--- config.mk ---
export PLATFORM = ihp-sg13g2
export DESIGN_NAME = mmap_stats_rd
export DESIGN_NICKNAME = d
export VERILOG_FILES = /design/src/rtl/mmap_pkg.sv /design/src/rtl/mmap_stats_rd_wrap_detect.sv /design/src/rtl/mmap_stats_rd.sv
export SDC_FILE = /design/constraint.sdc
export NUM_CORES = 1
export LEC_CHECK = 0
export BUFFER_PORTS_ARGS = -buffer_cell sg13g2_buf_2
export CAP_MARGIN = 20
export CORE_UTILIZATION = 55
export CTS_CLUSTER_DIAMETER = 120
export DETAILED_ROUTE_END_ITERATION = 7
export PLACE_DENSITY_LB_ADDON = 0.15
export SETUP_SLACK_MARGIN = 0.15
export SKIP_LAST_GASP = 1
export SYNTH_ARGS = -nofsm -noshare
export SYNTH_HDL_FRONTEND = slang
export SYNTH_SLANG_ARGS = --single-unit
--- constraint.sdc ---
create_clock -name clk -period 3.9 [get_ports clk]
set_clock_uncertainty 0.1 [all_clocks]
set_input_delay 0.78 -clock clk [delete_from_list [all_inputs] [get_ports clk]]
set_output_delay 0.78 -clock clk [all_outputs]
set_load 0.01 [all_outputs]
--- src/rtl/mmap_pkg.sv ---
// Shared constants and types for the branch-statistics read window.
package mmap_pkg;

  localparam logic [15:0] BASE_ADDR_DEF = 16'hC008;

  localparam logic [2:0] OFF_BR    = 3'd0;
  localparam logic [2:0] OFF_HIT   = 3'd1;
  localparam logic [2:0] OFF_MISPR = 3'd2;
  localparam logic [2:0] OFF_STAT  = 3'd3;
  localparam logic [2:0] OFF_TIMER = 3'd4;

  localparam int ST_EN          = 0;
  localparam int ST_BR_WRAP     = 1;
  localparam int ST_HIT_WRAP    = 2;
  localparam int ST_MISPR_WRAP  = 3;
  localparam int ST_TIMER_WRAP  = 4;
  localparam int ST_SNAP_VLD    = 5;

  typedef struct packed {
    logic [9:0] rsvd;
    logic       snap_vld;
    logic       timer_wrap;
    logic       mispr_wrap;
    logic       hit_wrap;
    logic       br_wrap;
    logic       stats_en;
  } stat_word_t;

endpackage

--- src/rtl/mmap_stats_rd_wrap_detect.sv ---
// Previous-value register plus sticky wrap flag; a wrap on the same edge
// as a clear keeps the flag set so the event is never lost.
module wrap_detect #(
  parameter int DW = 16
) (
  input  logic          clk,
  input  logic          rst_n,
  input  logic [DW-1:0] cur,
  input  logic          clr,
  output logic          flag
);

  logic [DW-1:0] prev_q, prev_d;
  logic          flag_q, flag_d;
  logic          wrap;

  always_comb begin
    prev_d = cur;
    wrap   = (prev_q == {DW{1'b1}}) && (cur == '0);
    flag_d = flag_q;
    if (clr)  flag_d = 1'b0;
    if (wrap) flag_d = 1'b1;
  end

  always_ff @(posedge clk or negedge rst_n) begin
    if (!rst_n) begin
      prev_q <= '0;
      flag_q <= 1'b0;
    end else begin
      prev_q <= prev_d;
      flag_q <= flag_d;
    end
  end

  assign flag = flag_q;

endmodule

--- src/rtl/mmap_stats_rd.sv ---
// Read-side responder for the branch-statistics window: coherent snapshot
// on an offset-0 read, sticky wrap flags cleared by a status read.
module mmap_stats_rd
  import mmap_pkg::*;
#(
  parameter logic [15:0] BASE_ADDR = BASE_ADDR_DEF,
  parameter int          DW        = 16
) (
  input  logic          clk,
  input  logic          rst_n,
  input  logic          re,
  input  logic [15:0]   addr,
  input  logic          stats_en,
  input  logic [DW-1:0] br_cnt,
  input  logic [DW-1:0] hit_cnt,
  input  logic [DW-1:0] mispr_cnt,
  input  logic [DW-1:0] timer,
  output logic [DW-1:0] rdata,
  output logic          rd_vld,
  output logic          in_window
);

  logic [2:0]    off;
  logic          stat_rd;
  logic          br_wrap, hit_wrap, mispr_wrap, timer_wrap;
  stat_word_t    stat;

  logic [DW-1:0] rdata_q, rdata_d;
  logic          rd_vld_q, rd_vld_d;
  logic [DW-1:0] hit_snap_q, hit_snap_d;
  logic [DW-1:0] mispr_snap_q, mispr_snap_d;
  logic [DW-1:0] timer_snap_q, timer_snap_d;
  logic          snap_vld_q, snap_vld_d;

  assign in_window = re && (addr[15:3] == BASE_ADDR[15:3]);
  assign off       = addr[2:0] - BASE_ADDR[2:0];
  assign stat_rd   = in_window && (off == OFF_STAT);

  wrap_detect #(.DW(DW)) u_wrap_br (
    .clk(clk), .rst_n(rst_n), .cur(br_cnt), .clr(stat_rd), .flag(br_wrap));
  wrap_detect #(.DW(DW)) u_wrap_hit (
    .clk(clk), .rst_n(rst_n), .cur(hit_cnt), .clr(stat_rd), .flag(hit_wrap));
  wrap_detect #(.DW(DW)) u_wrap_mispr (
    .clk(clk), .rst_n(rst_n), .cur(mispr_cnt), .clr(stat_rd), .flag(mispr_wrap));
  wrap_detect #(.DW(DW)) u_wrap_timer (
    .clk(clk), .rst_n(rst_n), .cur(timer), .clr(stat_rd), .flag(timer_wrap));

  always_comb begin
    stat            = '0;
    stat.stats_en   = stats_en;
    stat.br_wrap    = br_wrap;
    stat.hit_wrap   = hit_wrap;
    stat.mispr_wrap = mispr_wrap;
    stat.timer_wrap = timer_wrap;
    stat.snap_vld   = snap_vld_q;

    rdata_d      = '0;
    rd_vld_d     = in_window;
    hit_snap_d   = hit_snap_q;
    mispr_snap_d = mispr_snap_q;
    timer_snap_d = timer_snap_q;
    snap_vld_d   = snap_vld_q;

    if (in_window) begin
      case (off)
        OFF_BR: begin
          // Live branch count plus a same-edge capture of the others.
          rdata_d      = br_cnt;
          hit_snap_d   = hit_cnt;
          mispr_snap_d = mispr_cnt;
          timer_snap_d = timer;
          snap_vld_d   = 1'b1;
        end
        OFF_HIT:   rdata_d = hit_snap_q;
        OFF_MISPR: rdata_d = mispr_snap_q;
        OFF_STAT: begin
          rdata_d    = DW'(stat);
          snap_vld_d = 1'b0;
        end
        OFF_TIMER: rdata_d = timer_snap_q;
        default:   rdata_d = '0;
      endcase
    end
  end

  always_ff @(posedge clk or negedge rst_n) begin
    if (!rst_n) begin
      rdata_q      <= '0;
      rd_vld_q     <= 1'b0;
      hit_snap_q   <= '0;
      mispr_snap_q <= '0;
      timer_snap_q <= '0;
      snap_vld_q   <= 1'b0;
    end else begin
      rdata_q      <= rdata_d;
      rd_vld_q     <= rd_vld_d;
      hit_snap_q   <= hit_snap_d;
      mispr_snap_q <= mispr_snap_d;
      timer_snap_q <= timer_snap_d;
      snap_vld_q   <= snap_vld_d;
    end
  end

  assign rdata  = rdata_q;
  assign rd_vld = rd_vld_q;

endmodule

Yosys cells after proc, flatten, opt, wreduce, memory -nomap -nowiden. Cells that the tools add are included.

Bits in registers: 134. Word-level logic and storage cells: 49. Output and inout port bits: 18. Input port bits: 84.

Equality and inequality tests: 9. Multiplexer cells: 8. Reductions and logical operators: 18.

Operators by type and width (number): $pmux W16 S5 (1); $eq A16 B16 Y1 const B (4); $logic_not A16 Y1 (4); $mux W16 (1); $eq A13 B13 Y1 const B (1); $reduce_bool A2 Y1 (5); $eq A3 B2 Y1 const B (2); $logic_and A1 B1 Y1 (6); $mux W1 (5); $reduce_and A2 Y1 (2); $eq A3 B1 Y1 const B (1); $eq A3 B3 Y1 const B (1); $logic_not A3 Y1 (1); $pmux W1 S2 (1).

Longest topological paths before layout. Gate-level depths: netlist of run 1.

Depth in word-level cells: 5. Depth in mapped cells: 8. Depth with buffers taken out: 4.

Modules after synthesis. A second synthesis of run 1 with hierarchy kept.

Cells, all modules: 371. Area total of the unflattened synthesis: 9586.6 um2.

By module, submodules not included: mmap_stats_rd (cells each 239, seq. area each 3233.3 um2, times used 1, area each 5609.5 um2); wrap_detect (cells each 33, seq. area each 832.8 um2, times used 4, area each 994.3 um2).

Worst setup path after synthesis of run 1. OpenSTA, ideal clock, no wires.

Kind: input port to output port. From: in addr[5]. To: out in_window. Cell stages on the path: 4. Setup slack: 1791 ps. Buffers on the path: 1. Data arrival time: 1229 ps. Data required time: 3020 ps. Cells stage by stage: nor4_2 -> nand4_1 -> buf_2 -> inv_1.

Word-level cells in the longest chain between the ends: 2.

Ends and longest elaborated chain: start, declared (line mmap_stats_rd.sv:12) `input logic [15:0] addr,`; $eq A13 B13 Y1 (line mmap_stats_rd.sv:35) `assign in_window = re && (addr[15:3] == BASE_ADDR[15:3]);`; $logic_and A1 B1 Y1 (line mmap_stats_rd.sv:35); end, declared (line mmap_stats_rd.sv:20) `output logic in_window`.

Every way passes these cells.

Final worst setup path of run 1.
From: in addr[13]. To: out in_window.

Same word-level chain as after synthesis.

==> impl_results.md, run 1 <==
* Wirelength, routed at around 18,000 µm
* Worst Path Required at 3020 ps
* Hold_sp: u_wrap_mispr.flag
* Period utilisation layout at 69.15%
* Commonest non-fill, non-tap cell in the layout: dfrbpq_1
* Status: finished with violations
* Overall routing resource usage at about 8.9%
* Initial antenna violation count at 0
* CP max stage cell: nand4_1
* Family with the most delay on the worst path: simple AND/OR/NAND/NOR gates
* Number of tapcells at 0
* Crit. End Element: output pin
* Nature of the critical path startpoint: primary input
* Crit. Startpoint: addr[13]
* Hold path depth at 1
* Post_cts resized at 0
* Failing checks: max-fanout violations
* Vias per cell at ~6.5
* Setup tns final at 0 ps
* Post-Syn Area at roughly 9400 µm²
* Die Y at 165.8 µm
* RSZ-0062 raised after global routing: false
* Distinct cells, synth at 26
* Reg2Reg Depth at 4
* Hold EP: u_wrap_mispr.flag
* CTS Buf Count at 49
* Post-CTS Setup Bufs at 0
* Sequential-to-total area share from yosys stat at a little over two thirds
* Port Buffers at just over 100
* Pwr Density at approximately 260 nW/µm²
* Most used cell, CP: buf_2
* Num rows at 34
* Post-Syn Area per Cell at between 20 and 30 µm²
* Hold Path Class: reg -> reg
* Kind of critical path: in -> out
* DRC violation count after routing at 0
* Pleak at 0.4171 µW
* Final core utilization at 67.65%
* RD Place Congestion at 0.5448
* Max-fanout violation count at 1
* Hold Fails Final Rpt at 0
* Post-layout nets at a little over 600
* Total power at 2950 µW
* Drt wl/cell at about 33 µm
* Most frequent cells in the layout: dfrbpq_1, buf_2, mux2_1
* First-pass GRT wire length at 27,430 µm
* Core ar. at ~17,000 µm²
* Level count of the clock H-tree at 5
* Vias in the first global route at approximately 3,800
* CP max stage delay at between 400 and 500 ps
* YS warnings at 1
* Placed Area at about 10,000 µm²
* CP arrival at 1820 ps
* Final Max Tran Viols at 0
* I/O pin total at approximately 100
* Final HPWL from detailed placement at ~14,000 µm
* Pin count of the biggest net entering global routing at 17
* Area Overhead vs Synth at 20.26%
* Worst-Margin Slew at between 400 and 500 ps
* DR pass1 iterations at 4
* DR vias at ~3,500
* Skew-Pair Late Insertion Delay at about 420 ps
* Root Driver: buf_4
* Final Instance Area at 11,310 µm²
* Buffers and inverters on the worst path at 3
* Final worst path period need at 2697 ps
* Share of cells above drive strength 1 at between 20% and 30%
* Total grt overflow at 0
* Initial Util at 56.25%
* #FFs+latches synth at 134
* Die area at ~27,000 µm²
* Clock Sinks at between 100 and 150
* Worst R2R End: u_wrap_hit.flag
* Endpoints failing setup at 0
* Longest Clk Path Bufs at 3
* Antenna-violating nets left at 0
* ANT cells at 0
* Achievable Freq at roughly 0.37 GHz
* Iteration-0 DRC Markers at 216
* Reg-to-Reg Start: u_wrap_hit.prev_q[3]
* Worst rel slew slack at 80.89%
* Max VDD drop at 2366 µV
* Reg2reg setup slack at ~2800 ps
* Synth Instances at roughly 360
* Worst path cell trace: buf_2 -> nor4_2 -> nand4_1 -> inv_1 -> buf_2
* Chip width at around 170 µm
* Reg clk slew, reported paths at approximately 40 ps
* Crit Path Max Fanout at 8
* Max-Cap Viols at 0
* TritonCTS clock tree: done
* Hold-fix buffers, CTS at 0
* Syn Nets at roughly 450
worst max path at each step:
stage | endpoint | depth (start not counted) | slack (ps)
final | in_window | 5 | 1200
after global routing | in_window | 5 | 1110
after CTS | in_window | 5 | 1200
after detailed placement | in_window | 5 | 1200
after global placement | in_window | 5 | 1230
after floorplan | in_window | 4 | 1790
metal layers:
layer   wire length (µm)  part of all wire [%]  GRT usage (%)  vias up
Metal3              7841                    45          13.77       67
Metal4               397                   2.3              0        0
Metal1                 -                     -              -     1801
Metal5                 0                     0              0        -
Metal2              9317                    53          22.80     1627
kinds of logic after synthesis:
group | count (synthesis) | share of synthesized area, %
multiplexers | 58 | 11.19
buffers and inverters | 27 | 2.663
flip-flops | 134 | 69.81
AND/OR/NAND/NOR | 102 | 11.60
AO/OA/AOI/OAI | 40 | 4.744
cells in the mapped netlist (all sizes together):
master	instances	area, µm²
dfrbpq	134	6564
mux2	58	1052
nand3b	24	304.8
nand4	21	228.6
nor4	21	250.4
buf	20	212.3
nor2	12	87.09
a21oi	10	90.72
a221oi	10	145.2
o21ai	9	81.65
and2	7	63.50
inv	7	38.10
a22oi	6	65.09
a21o	5	63.50
nand2	5	36.29
or2	4	36.29
nand2b	2	18.14
nor2b	2	18.14
and4	1	14.52
nand3	1	9.072
nor3	1	9.072
or4	1	14.52
flip-flops by register name, indices dropped and copies added, names as in the netlist:
register / flops
hit_snap_q: 16
mispr_snap_q: 16
rdata: 16
timer_snap_q: 16
u_wrap_br.prev_q: 16
u_wrap_hit.prev_q: 16
u_wrap_mispr.prev_q: 16
u_wrap_timer.prev_q: 16
rd_vld: 1
snap_vld_q: 1
u_wrap_br.flag: 1
u_wrap_hit.flag: 1
u_wrap_mispr.flag: 1
u_wrap_timer.flag: 1
power breakdown:
part	internal (µW)	switching, µW
clock	612	377
combinational	38.1	52.3
sequential	1860	5.59
worst reg2reg max path, stage by stage, from the launching register on:
cell      delay, ps
dfrbpq_1        180
nand4_1         130
or2_1           140
nor4_1          250
a21o_1          140
through the flow:
| stage | instances | hold WS (ps) | setup WS [ps] |
|---|---|---|---|
| after floorplan | 361 | 169.5 | 1791 |
| after global placement | 485 | 200.0 | 1229 |
| after detailed placement | 485 | 202.9 | 1202 |
| after CTS | 540 | 214.2 | 1202 |
| after global routing | 540 | 228.6 | 1114 |
| final | 540 | 216.3 | 1203 |
cell type report:
cell class,instances,area (µm²)
fill,730,5409
timing repair buffer,144,1228
multi-input combinational,200,2589
inverter,7,38.10
clock inverter,6,32.66
clock buffer,49,856.4
sequential,134,6565
Power figures use the tool's default switching activity.
==> run 2, diff against run 1 <==
--- a/config.mk
+++ b/config.mk
@@ -7,7 +7,7 @@
 export LEC_CHECK = 0
 export BUFFER_PORTS_ARGS = -buffer_cell sg13g2_buf_2
 export CAP_MARGIN = 20
-export CORE_UTILIZATION = 55
+export CORE_UTILIZATION = 49
 export CTS_CLUSTER_DIAMETER = 120
 export DETAILED_ROUTE_END_ITERATION = 7
 export PLACE_DENSITY_LB_ADDON = 0.15
==> constraint.sdc (replaced) <==
create_clock -name clk -period 2.3 [get_ports clk]
set_clock_uncertainty 0.1 [all_clocks]
set_input_delay 0.46 -clock clk [delete_from_list [all_inputs] [get_ports clk]]
set_output_delay 0.46 -clock clk [all_outputs]
set_load 0.01 [all_outputs]
==> run 2 against run 1 <==
The run still ends with max-fanout violations unresolved. Critical path depth grew 1. First-iteration DRC count down 8.8%. Clock power up 69%. Via count rose by 0.46%. Count of clock-buffer cells in the layout unchanged. Highest routed layer is now Metal5.
==> impl_results.md, run 2 (synthesis results as in run 1) <==
* Filler cells at 882 (was 730)
* I/O pin total at 102 (unchanged)
* Port Buffers at 101 (unchanged)
* DR top layer: Metal5 (was Metal4)
* Worst-Margin Slew at 348.2 ps (was 479.1 ps)
* Pleak at 0.5261 µW (was 0.4171 µW)
* Status: finished with violations (unchanged)
* Final worst path period need at around 1800 ps
* Overall routing resource usage at 8.205% (was 8.882%)
* Chip width at 173.5 µm (was 165.8 µm)
* TritonCTS clock tree: done (unchanged)
* CP arrival at 1200 ps (was 1820 ps)
* Net Sw Frac at 14.60% (was 14.74%)
* Antenna-violating nets left at 0 (unchanged)
* Pin count of the biggest net entering global routing at 17 (unchanged)
* Nature of the critical path startpoint: primary input (unchanged)
* Final Max Tran Viols at 0 (unchanged)
* Number of tapcells at 0 (unchanged)
* Most frequent cells in the layout: dfrbpq_1, buf_2, mux2_1 (unchanged)
* Max VDD drop at 9392 µV (was 2366 µV)
* Root Driver: buf_4 (unchanged)
* Share of cells above drive strength 1 at 27.77% (was 28.15%)
* DR vias at 3,511 (was 3,495)
* Worst Path Required at 1740 ps (was 3020 ps)
* DR pass1 iterations at 4 (unchanged)
* Combinational group share of total power at 3.6% (was 3.1%)
* Hold Path Class: in -> reg (was reg -> reg)
* Core ar. at 18,810 µm² (was 16,720 µm²)
* Non-Filler Instances at 569 (was 540)
* Wirelength, routed at 18,200 µm (was 17,560 µm)
* Placed insts at 488 (was 485)
* Setup tns final at 0 ps (unchanged)
* Commonest non-fill, non-tap cell in the layout: dfrbpq_1 (unchanged)
* Total net switching power at 733.4 µW (was 434.8 µW)
* Endpoints failing setup at 0 (unchanged)
* Skew-Pair Late Insertion Delay at 430 ps (was 420 ps)
* Worst rel slew slack at 86.11% (was 80.89%)
* Reg clk slew, reported paths at 40 ps (about the same)
* Drt wl/cell at 31.99 µm (was 32.51 µm)
* RSZ-0062 raised after global routing: false (unchanged)
* Initial Util at 49.99% (was 56.25%)
* Wire length on Metal3 at 8478 µm (was 7841 µm)
* Num rows at 36 (was 34)
* Clock Sinks at 134 (unchanged)
* First-pass GRT wire length at 27,420 µm (was 27,430 µm)
* WL Metal2 at 9482 µm (was 9317 µm)
* Vias in the first global route at 3,761 (was 3,800)
* Post-layout nets at 649 (was 620)
* Metal4 WL at 239 µm (was 397 µm)
* Clock share of power at 33.3% (was 33.5%)
* Pwr Density at 426.2 nW/µm² (was 260.9 nW/µm²)
* Vias per cell at 6.170 (was 6.472)
* DRC violation count after routing at 0 (unchanged)
* Max-Cap Viols at 0 (unchanged)
* ANT cells at 0 (unchanged)
* Iteration-0 DRC Markers at 197 (was 216)
* Crit Path Max Fanout at 7 (was 8)
* Achievable Freq at between 0.5 and 0.6 GHz
* Final core utilization at 62.66% (was 67.65%)
* Final HPWL from detailed placement at 14,130 µm (was 13,690 µm)
* CTS Buf Count at 49 (unchanged)
* Seq pwr share at 63.1% (was 63.4%)
* P_int at 4290 µW (was 2515 µW)
* Period utilisation layout at 76.57%
* Die Y at 173.5 µm (was 165.8 µm)
* Area Overhead vs Synth at 25.35% (was 20.26%)
* Level count of the clock H-tree at 5 (unchanged)
* Max-fanout violation count at 1 (unchanged)
* RD Place Congestion at 0.5529 (was 0.5448)
* Kind of critical path: in -> out (unchanged)
* Longest Clk Path Bufs at 3 (unchanged)
* Initial antenna violation count at 0 (unchanged)
* Post_cts resized at 0 (unchanged)
* Total grt overflow at 0 (unchanged)
* Hold Fails Final Rpt at 0 (unchanged)
* Failing checks: max-fanout violations (unchanged)
* Die area at 30,110 µm² (was 27,480 µm²)
* Crit. End Element: output pin (unchanged)
==> run 2: what timing repair did <==
action                                 CTS  global route
setup buffers                            0             0
endpoints found under the hold margin    0            26
hold buffers                             0            26
==> run 2: per-stage QoR <==
| step | hold WS [ps] | total power, µW | cell area, µm² | setup WS [ps] |
|---|---|---|---|---|
| 6_report | 34.26 | 5024 | 11790 | 538.9 |
| 5_1_grt | 0.02570 | 5174 | 11790 | 459.0 |
| 4_1_cts | 13.93 | 5015 | 11360 | 525.8 |
| 3_5_place_dp | 202.0 | 3357 | 10470 | 471.0 |
| 3_3_place_gp | 199.9 | 3354 | 10470 | 482.8 |
| 2_1_floorplan | 169.5 | 3241 | 9404 | 810.7 |
==> run 2: layout make-up <==
| class | instances | area, µm² | area share, % |
|---|---|---|---|
| sequential | 134 | 6565 | 55.69 |
| clock inverter | 6 | 32.66 | 0.2770 |
| multi-input combinational | 200 | 2589 | 21.96 |
| clock buffer | 49 | 856.4 | 7.265 |
| timing repair buffer | 173 | 1707 | 14.48 |
| inverter | 7 | 38.10 | 0.3232 |
==> run 2: metal layers <==
layer   global-route usage (%)  up-vias
Metal5                       0        -
Metal4                  0.1045        2
Metal3                   13.49       42
Metal2                   19.93     1612
Metal1                       -     1855
==> run 2: power by group through the flow <==
stage	logic [µW]	clock network [µW]	registers, µW
final	182	1670	3170
after global routing	199	1800	3170
after CTS	156	1690	3170
after detailed placement	155	0	3200
after global placement	153	0	3200
after floorplan	40.2	0	3200
==> run 2: critical path, stage by stage <==
cell     delay, ps
buf_2           60
nor4_2         150
nand4_1        200
buf_1          170
inv_1           60
buf_2           90
==> run 2: final timing paths <==
path | startpoint | endpoint | slack, ps | cells past startpoint
min | hit_cnt[3] | u_wrap_hit.prev_q[3] | 30 | 1
max reg2reg | u_wrap_hit.prev_q[3] | u_wrap_hit.flag | 1170 | 4
min in group asynchronous | rst_n | u_wrap_timer.prev_q[1] | 200 | 1
max in group asynchronous | rst_n | u_wrap_hit.prev_q[13] | 1280 | 4
min reg2reg | u_wrap_hit.flag | u_wrap_hit.flag | 210 | 1
max | addr[13] | in_window | 540 | 6
==> run 3, diff against run 2 <==
--- a/config.mk
+++ b/config.mk
@@ -5,9 +5,10 @@
 export SDC_FILE = /design/constraint.sdc
 export NUM_CORES = 1
 export LEC_CHECK = 0
+export ABC_AREA = 1
 export BUFFER_PORTS_ARGS = -buffer_cell sg13g2_buf_2
 export CAP_MARGIN = 20
-export CORE_UTILIZATION = 49
+export CORE_UTILIZATION = 50
 export CTS_CLUSTER_DIAMETER = 120
 export DETAILED_ROUTE_END_ITERATION = 7
 export PLACE_DENSITY_LB_ADDON = 0.15
==> constraint.sdc (replaced) <==
create_clock -name clk -period 1.5 [get_ports clk]
set_clock_uncertainty 0.1 [all_clocks]
set_input_delay 0.3 -clock clk [delete_from_list [all_inputs] [get_ports clk]]
set_output_delay 0.3 -clock clk [all_outputs]
set_load 0.01 [all_outputs]
==> run 3 against run 2 <==
The run still ends with max-fanout violations unresolved. Sequential power grew 54%. Synthesized area up 10%. Register-to-register slack worse by 510 ps. Worst setup slack got worse by 290 ps. Sequential share of layout area is 9.2 points lower. Non-clock buffer count grew 62. Count of clock-buffer cells in the layout did not move. Total power is 93% higher. Die area rose by 6.5%. Critical path type unchanged. Highest routed layer is now Metal4.
==> impl_results.md, run 3 <==
* Status: finished with violations (unchanged)
* Failing checks: max-fanout violations (unchanged)
* Register area at 6565 µm² (unchanged)
* Post-CTS Setup Bufs at 0 (unchanged)
* DR vias at 4,850 (was 3,511)
* RD Place Congestion at 0.5575 (was 0.5529)
* Area Overhead vs Synth at 36.20% (was 25.35%)
* Count leader, synth: nand2_1 (was dfrbpq_1)
* CTS Buf Count at 49 (unchanged)
* Metal4 WL at 337 µm (was 239 µm)
* Worst rel slew slack at 88.56% (was 86.11%)
* Commonest non-fill, non-tap cell in the layout: nand2_1 (was dfrbpq_1)
* Vias in the first global route at 5,133 (was 3,761)
* Most frequent cells in the layout: nand2_1, dfrbpq_1, buf_2 (was dfrbpq_1, buf_2, mux2_1)
* Die Y at 179.1 µm (was 173.5 µm)
* Clock Sinks at 134 (unchanged)
* Crit. Startpoint: addr[10] (was addr[13])
* Reg-to-Reg Start: u_wrap_timer.prev_q[10] (was u_wrap_hit.prev_q[3])
* Hold_sp: re (was hit_cnt[3])
* Die area at 32,060 µm² (was 30,110 µm²)
* Setup tns final at 0 ps (unchanged)
* Synth top cells by count: nand2_1, dfrbpq_1, nor2_1, nand4_1, a21oi_1 (was dfrbpq_1, mux2_1, nand3b_1, nand4_1, nor4_1)
* Crit Path Max Fanout at 4 (was 7)
* Max-Cap Viols at 0 (unchanged)
* Skew-Pair Late Insertion Delay at 370 ps (was 430 ps)
* Initial antenna violation count at 0 (unchanged)
* Hold path depth at 5 (was 1)
* Synth Flop Type: dfrbpq_1 (unchanged)
* Kind of critical path: in -> out (unchanged)
* Non-Filler Instances at 844 (was 569)
* WL Metal2 at 11,860 µm (was 9482 µm)
* Num rows at 37 (was 36)
* Drt wl/cell at 26.38 µm (was 31.99 µm)
* Post-Syn Area at 10,380 µm² (was 9404 µm²)
* Core ar. at 20,070 µm² (was 18,810 µm²)
* Worst R2R End: u_wrap_timer.flag (was u_wrap_hit.flag)
* Worst path cell trace: buf_2 -> nor2_2 -> nand2_1 -> nor2_1 -> nand2_1 -> inv_2 -> buf_2 (was buf_2 -> nor4_2 -> nand4_1 -> buf_1 -> inv_1 -> buf_2)
* I/O pin total at 102 (unchanged)
* #FFs+latches synth at 134 (unchanged)
* Number of tapcells at 0 (unchanged)
* CP arrival at 860 ps (was 1200 ps)
* Wirelength, routed at 22,270 µm (was 18,200 µm)
* Final HPWL from detailed placement at 16,110 µm (was 14,130 µm)
* DRC violation count after routing at 0 (unchanged)
* Worst Path Required at 1100 ps (was 1740 ps)
* Syn Nets at 668 (was 445)
* Post-layout nets at 924 (was 649)
* Reg2reg setup slack at 660 ps (was 1170 ps)
* Achievable Freq at roughly 0.80 GHz
* CP max stage cell: nand2_1 (was nand4_1)
* RSZ-0062 raised after global routing: false (unchanged)
* Multi-input logic area at 3369 µm² (was 2589 µm²)
* Max-fanout violation count at 1 (unchanged)
* Nature of the critical path startpoint: primary input (unchanged)
* Period utilisation layout at a little over four fifths
* Wire length on Metal3 at 10,070 µm (was 8478 µm)
* DR pass1 iterations at 4 (unchanged)
* Endpoints failing setup at 0 (unchanged)
* Vias per cell at 5.746 (was 6.170)
* Distinct cells, synth at 21 (was 26)
* Longest Clk Path Bufs at 3 (unchanged)
* Sequential-to-total area share from yosys stat at 63.27% (was 69.81%)
* Share of cells above drive strength 1 at 22.63% (was 27.77%)
* Max VDD drop at 7982 µV (was 9392 µV)
* Reg clk slew, reported paths at 30 ps (was 40 ps)
* Iteration-0 DRC Markers at 200 (was 197)
* YS warnings at 1 (unchanged)
* First-pass GRT wire length at 34,650 µm (was 27,420 µm)
* ANT cells at 0 (unchanged)
* Antenna-violating nets left at 0 (unchanged)
* CP max stage delay at 130 ps (was 200 ps)
* Hold EP: snap_vld_q (was u_wrap_hit.prev_q[3])
* Post-Syn Area per Cell at 17.77 µm² (was 26.05 µm²)
* Reg2Reg Depth at 6 (was 4)
* Top post-synthesis cells by area: dfrbpq_1, nand2_1, nor2_1 (was dfrbpq_1, mux2_1, nand3b_1)
* Hold Fails Final Rpt at 0 (unchanged)
* Synth Instances at 584 (was 361)
* Level count of the clock H-tree at 5 (unchanged)
* Port Buffers at 101 (unchanged)
* Yosys top cell area share at 63.27% (was 69.81%)
* Hold Path Class: in -> reg (unchanged)
* Chip width at 179.1 µm (was 173.5 µm)
* Worst-Margin Slew at 286.8 ps (was 348.2 ps)
* Final Max Tran Viols at 0 (unchanged)
* Crit. End Element: output pin (unchanged)
* Root Driver: buf_8 (was buf_4)
* TritonCTS clock tree: done (unchanged)
* Filler cells at 901 (was 882)
* Final worst path period need at between 1000 and 1500 ps
* Initial Util at 51.69% (was 49.99%)
* Area leader, netlist: dfrbpq_1 (unchanged)
* Pleak at 0.4894 µW (was 0.5261 µW)
* Total grt overflow at 0 (unchanged)
* Pin count of the biggest net entering global routing at 17 (unchanged)
* Pwr Density at 686.6 nW/µm² (was 426.2 nW/µm²)
* Total power at 9704 µW (was 5024 µW)
* Overall routing resource usage at 9.639% (was 8.205%)
* Placed insts at 725 (was 488)
run 3: through the flow:
stage	utilization [%]	area (µm²)	hold WS (ps)	setup WS (ps)
4_1_cts	70.40	14130	104.2	215.5
3_5_place_dp	57.53	11550	179.4	4.076
5_1_grt	70.41	14130	136.1	155.0
3_3_place_gp	57.46	11530	177.8	102.9
2_1_floorplan	-	10380	162.7	335.4
6_report	70.41	14130	118.2	244.5
run 3: worst max path at each step:
stage                             endpoint  slack [ps]  cells after the start
after floorplan             hit_snap_q[10]         340                     10
after global routing             in_window         150                      7
after global placement    mispr_snap_q[10]         100                      9
final                            in_window         240                      7
after CTS                        in_window         220                      7
after detailed placement  timer_snap_q[15]           4                      7
run 3: critical path: cells and delay by family:
kind	cells	cell delay, ps
buf+inv	3	230
simple gates	4	340
run 3: area by class of cell:
type                    count  area share [%]
clock inverters             6          0.2311
flip-flops and latches    134           46.45
repair buffers            235           18.13
clock buffers              49           10.64
inverters                  18          0.7061
multi-input cells         402           23.84
run 3: layer usage:
| metal | vias to the layer above | track usage (%) | share of wire (%) |
|---|---|---|---|
| Metal2 | 2217 | 24.09 | 53 |
| Metal1 | 2549 | - | - |
| Metal5 | - | 0 | 0 |
| Metal3 | 84 | 15.36 | 45 |
| Metal4 | 0 | 0 | 1.5 |
run 3: cells by family after synthesis:
logic type / Yosys count / synth area share [%]
DFF: 134 / 63.27
AOI/OAI and AO/OA: 37 / 3.406
buffers and inverters: 48 / 4.267
and+or+nand+nor: 365 / 29.06
run 3: report_power, final:
part | total (µW) | internal (µW) | switching, µW
clock | 4450 | 3170 | 1280
combinational | 377 | 193 | 184
sequential | 4870 | 4860 | 13.6
run 3: what timing repair did:
| item | 4_1_cts | 5_1_grt |
|---|---|---|
| gates resized for setup | 0 | 1 |
| setup endpoints to repair | 0 | 1 |
| hold endpoints to repair | 64 | 0 |
| hold buffers | 64 | 0 |
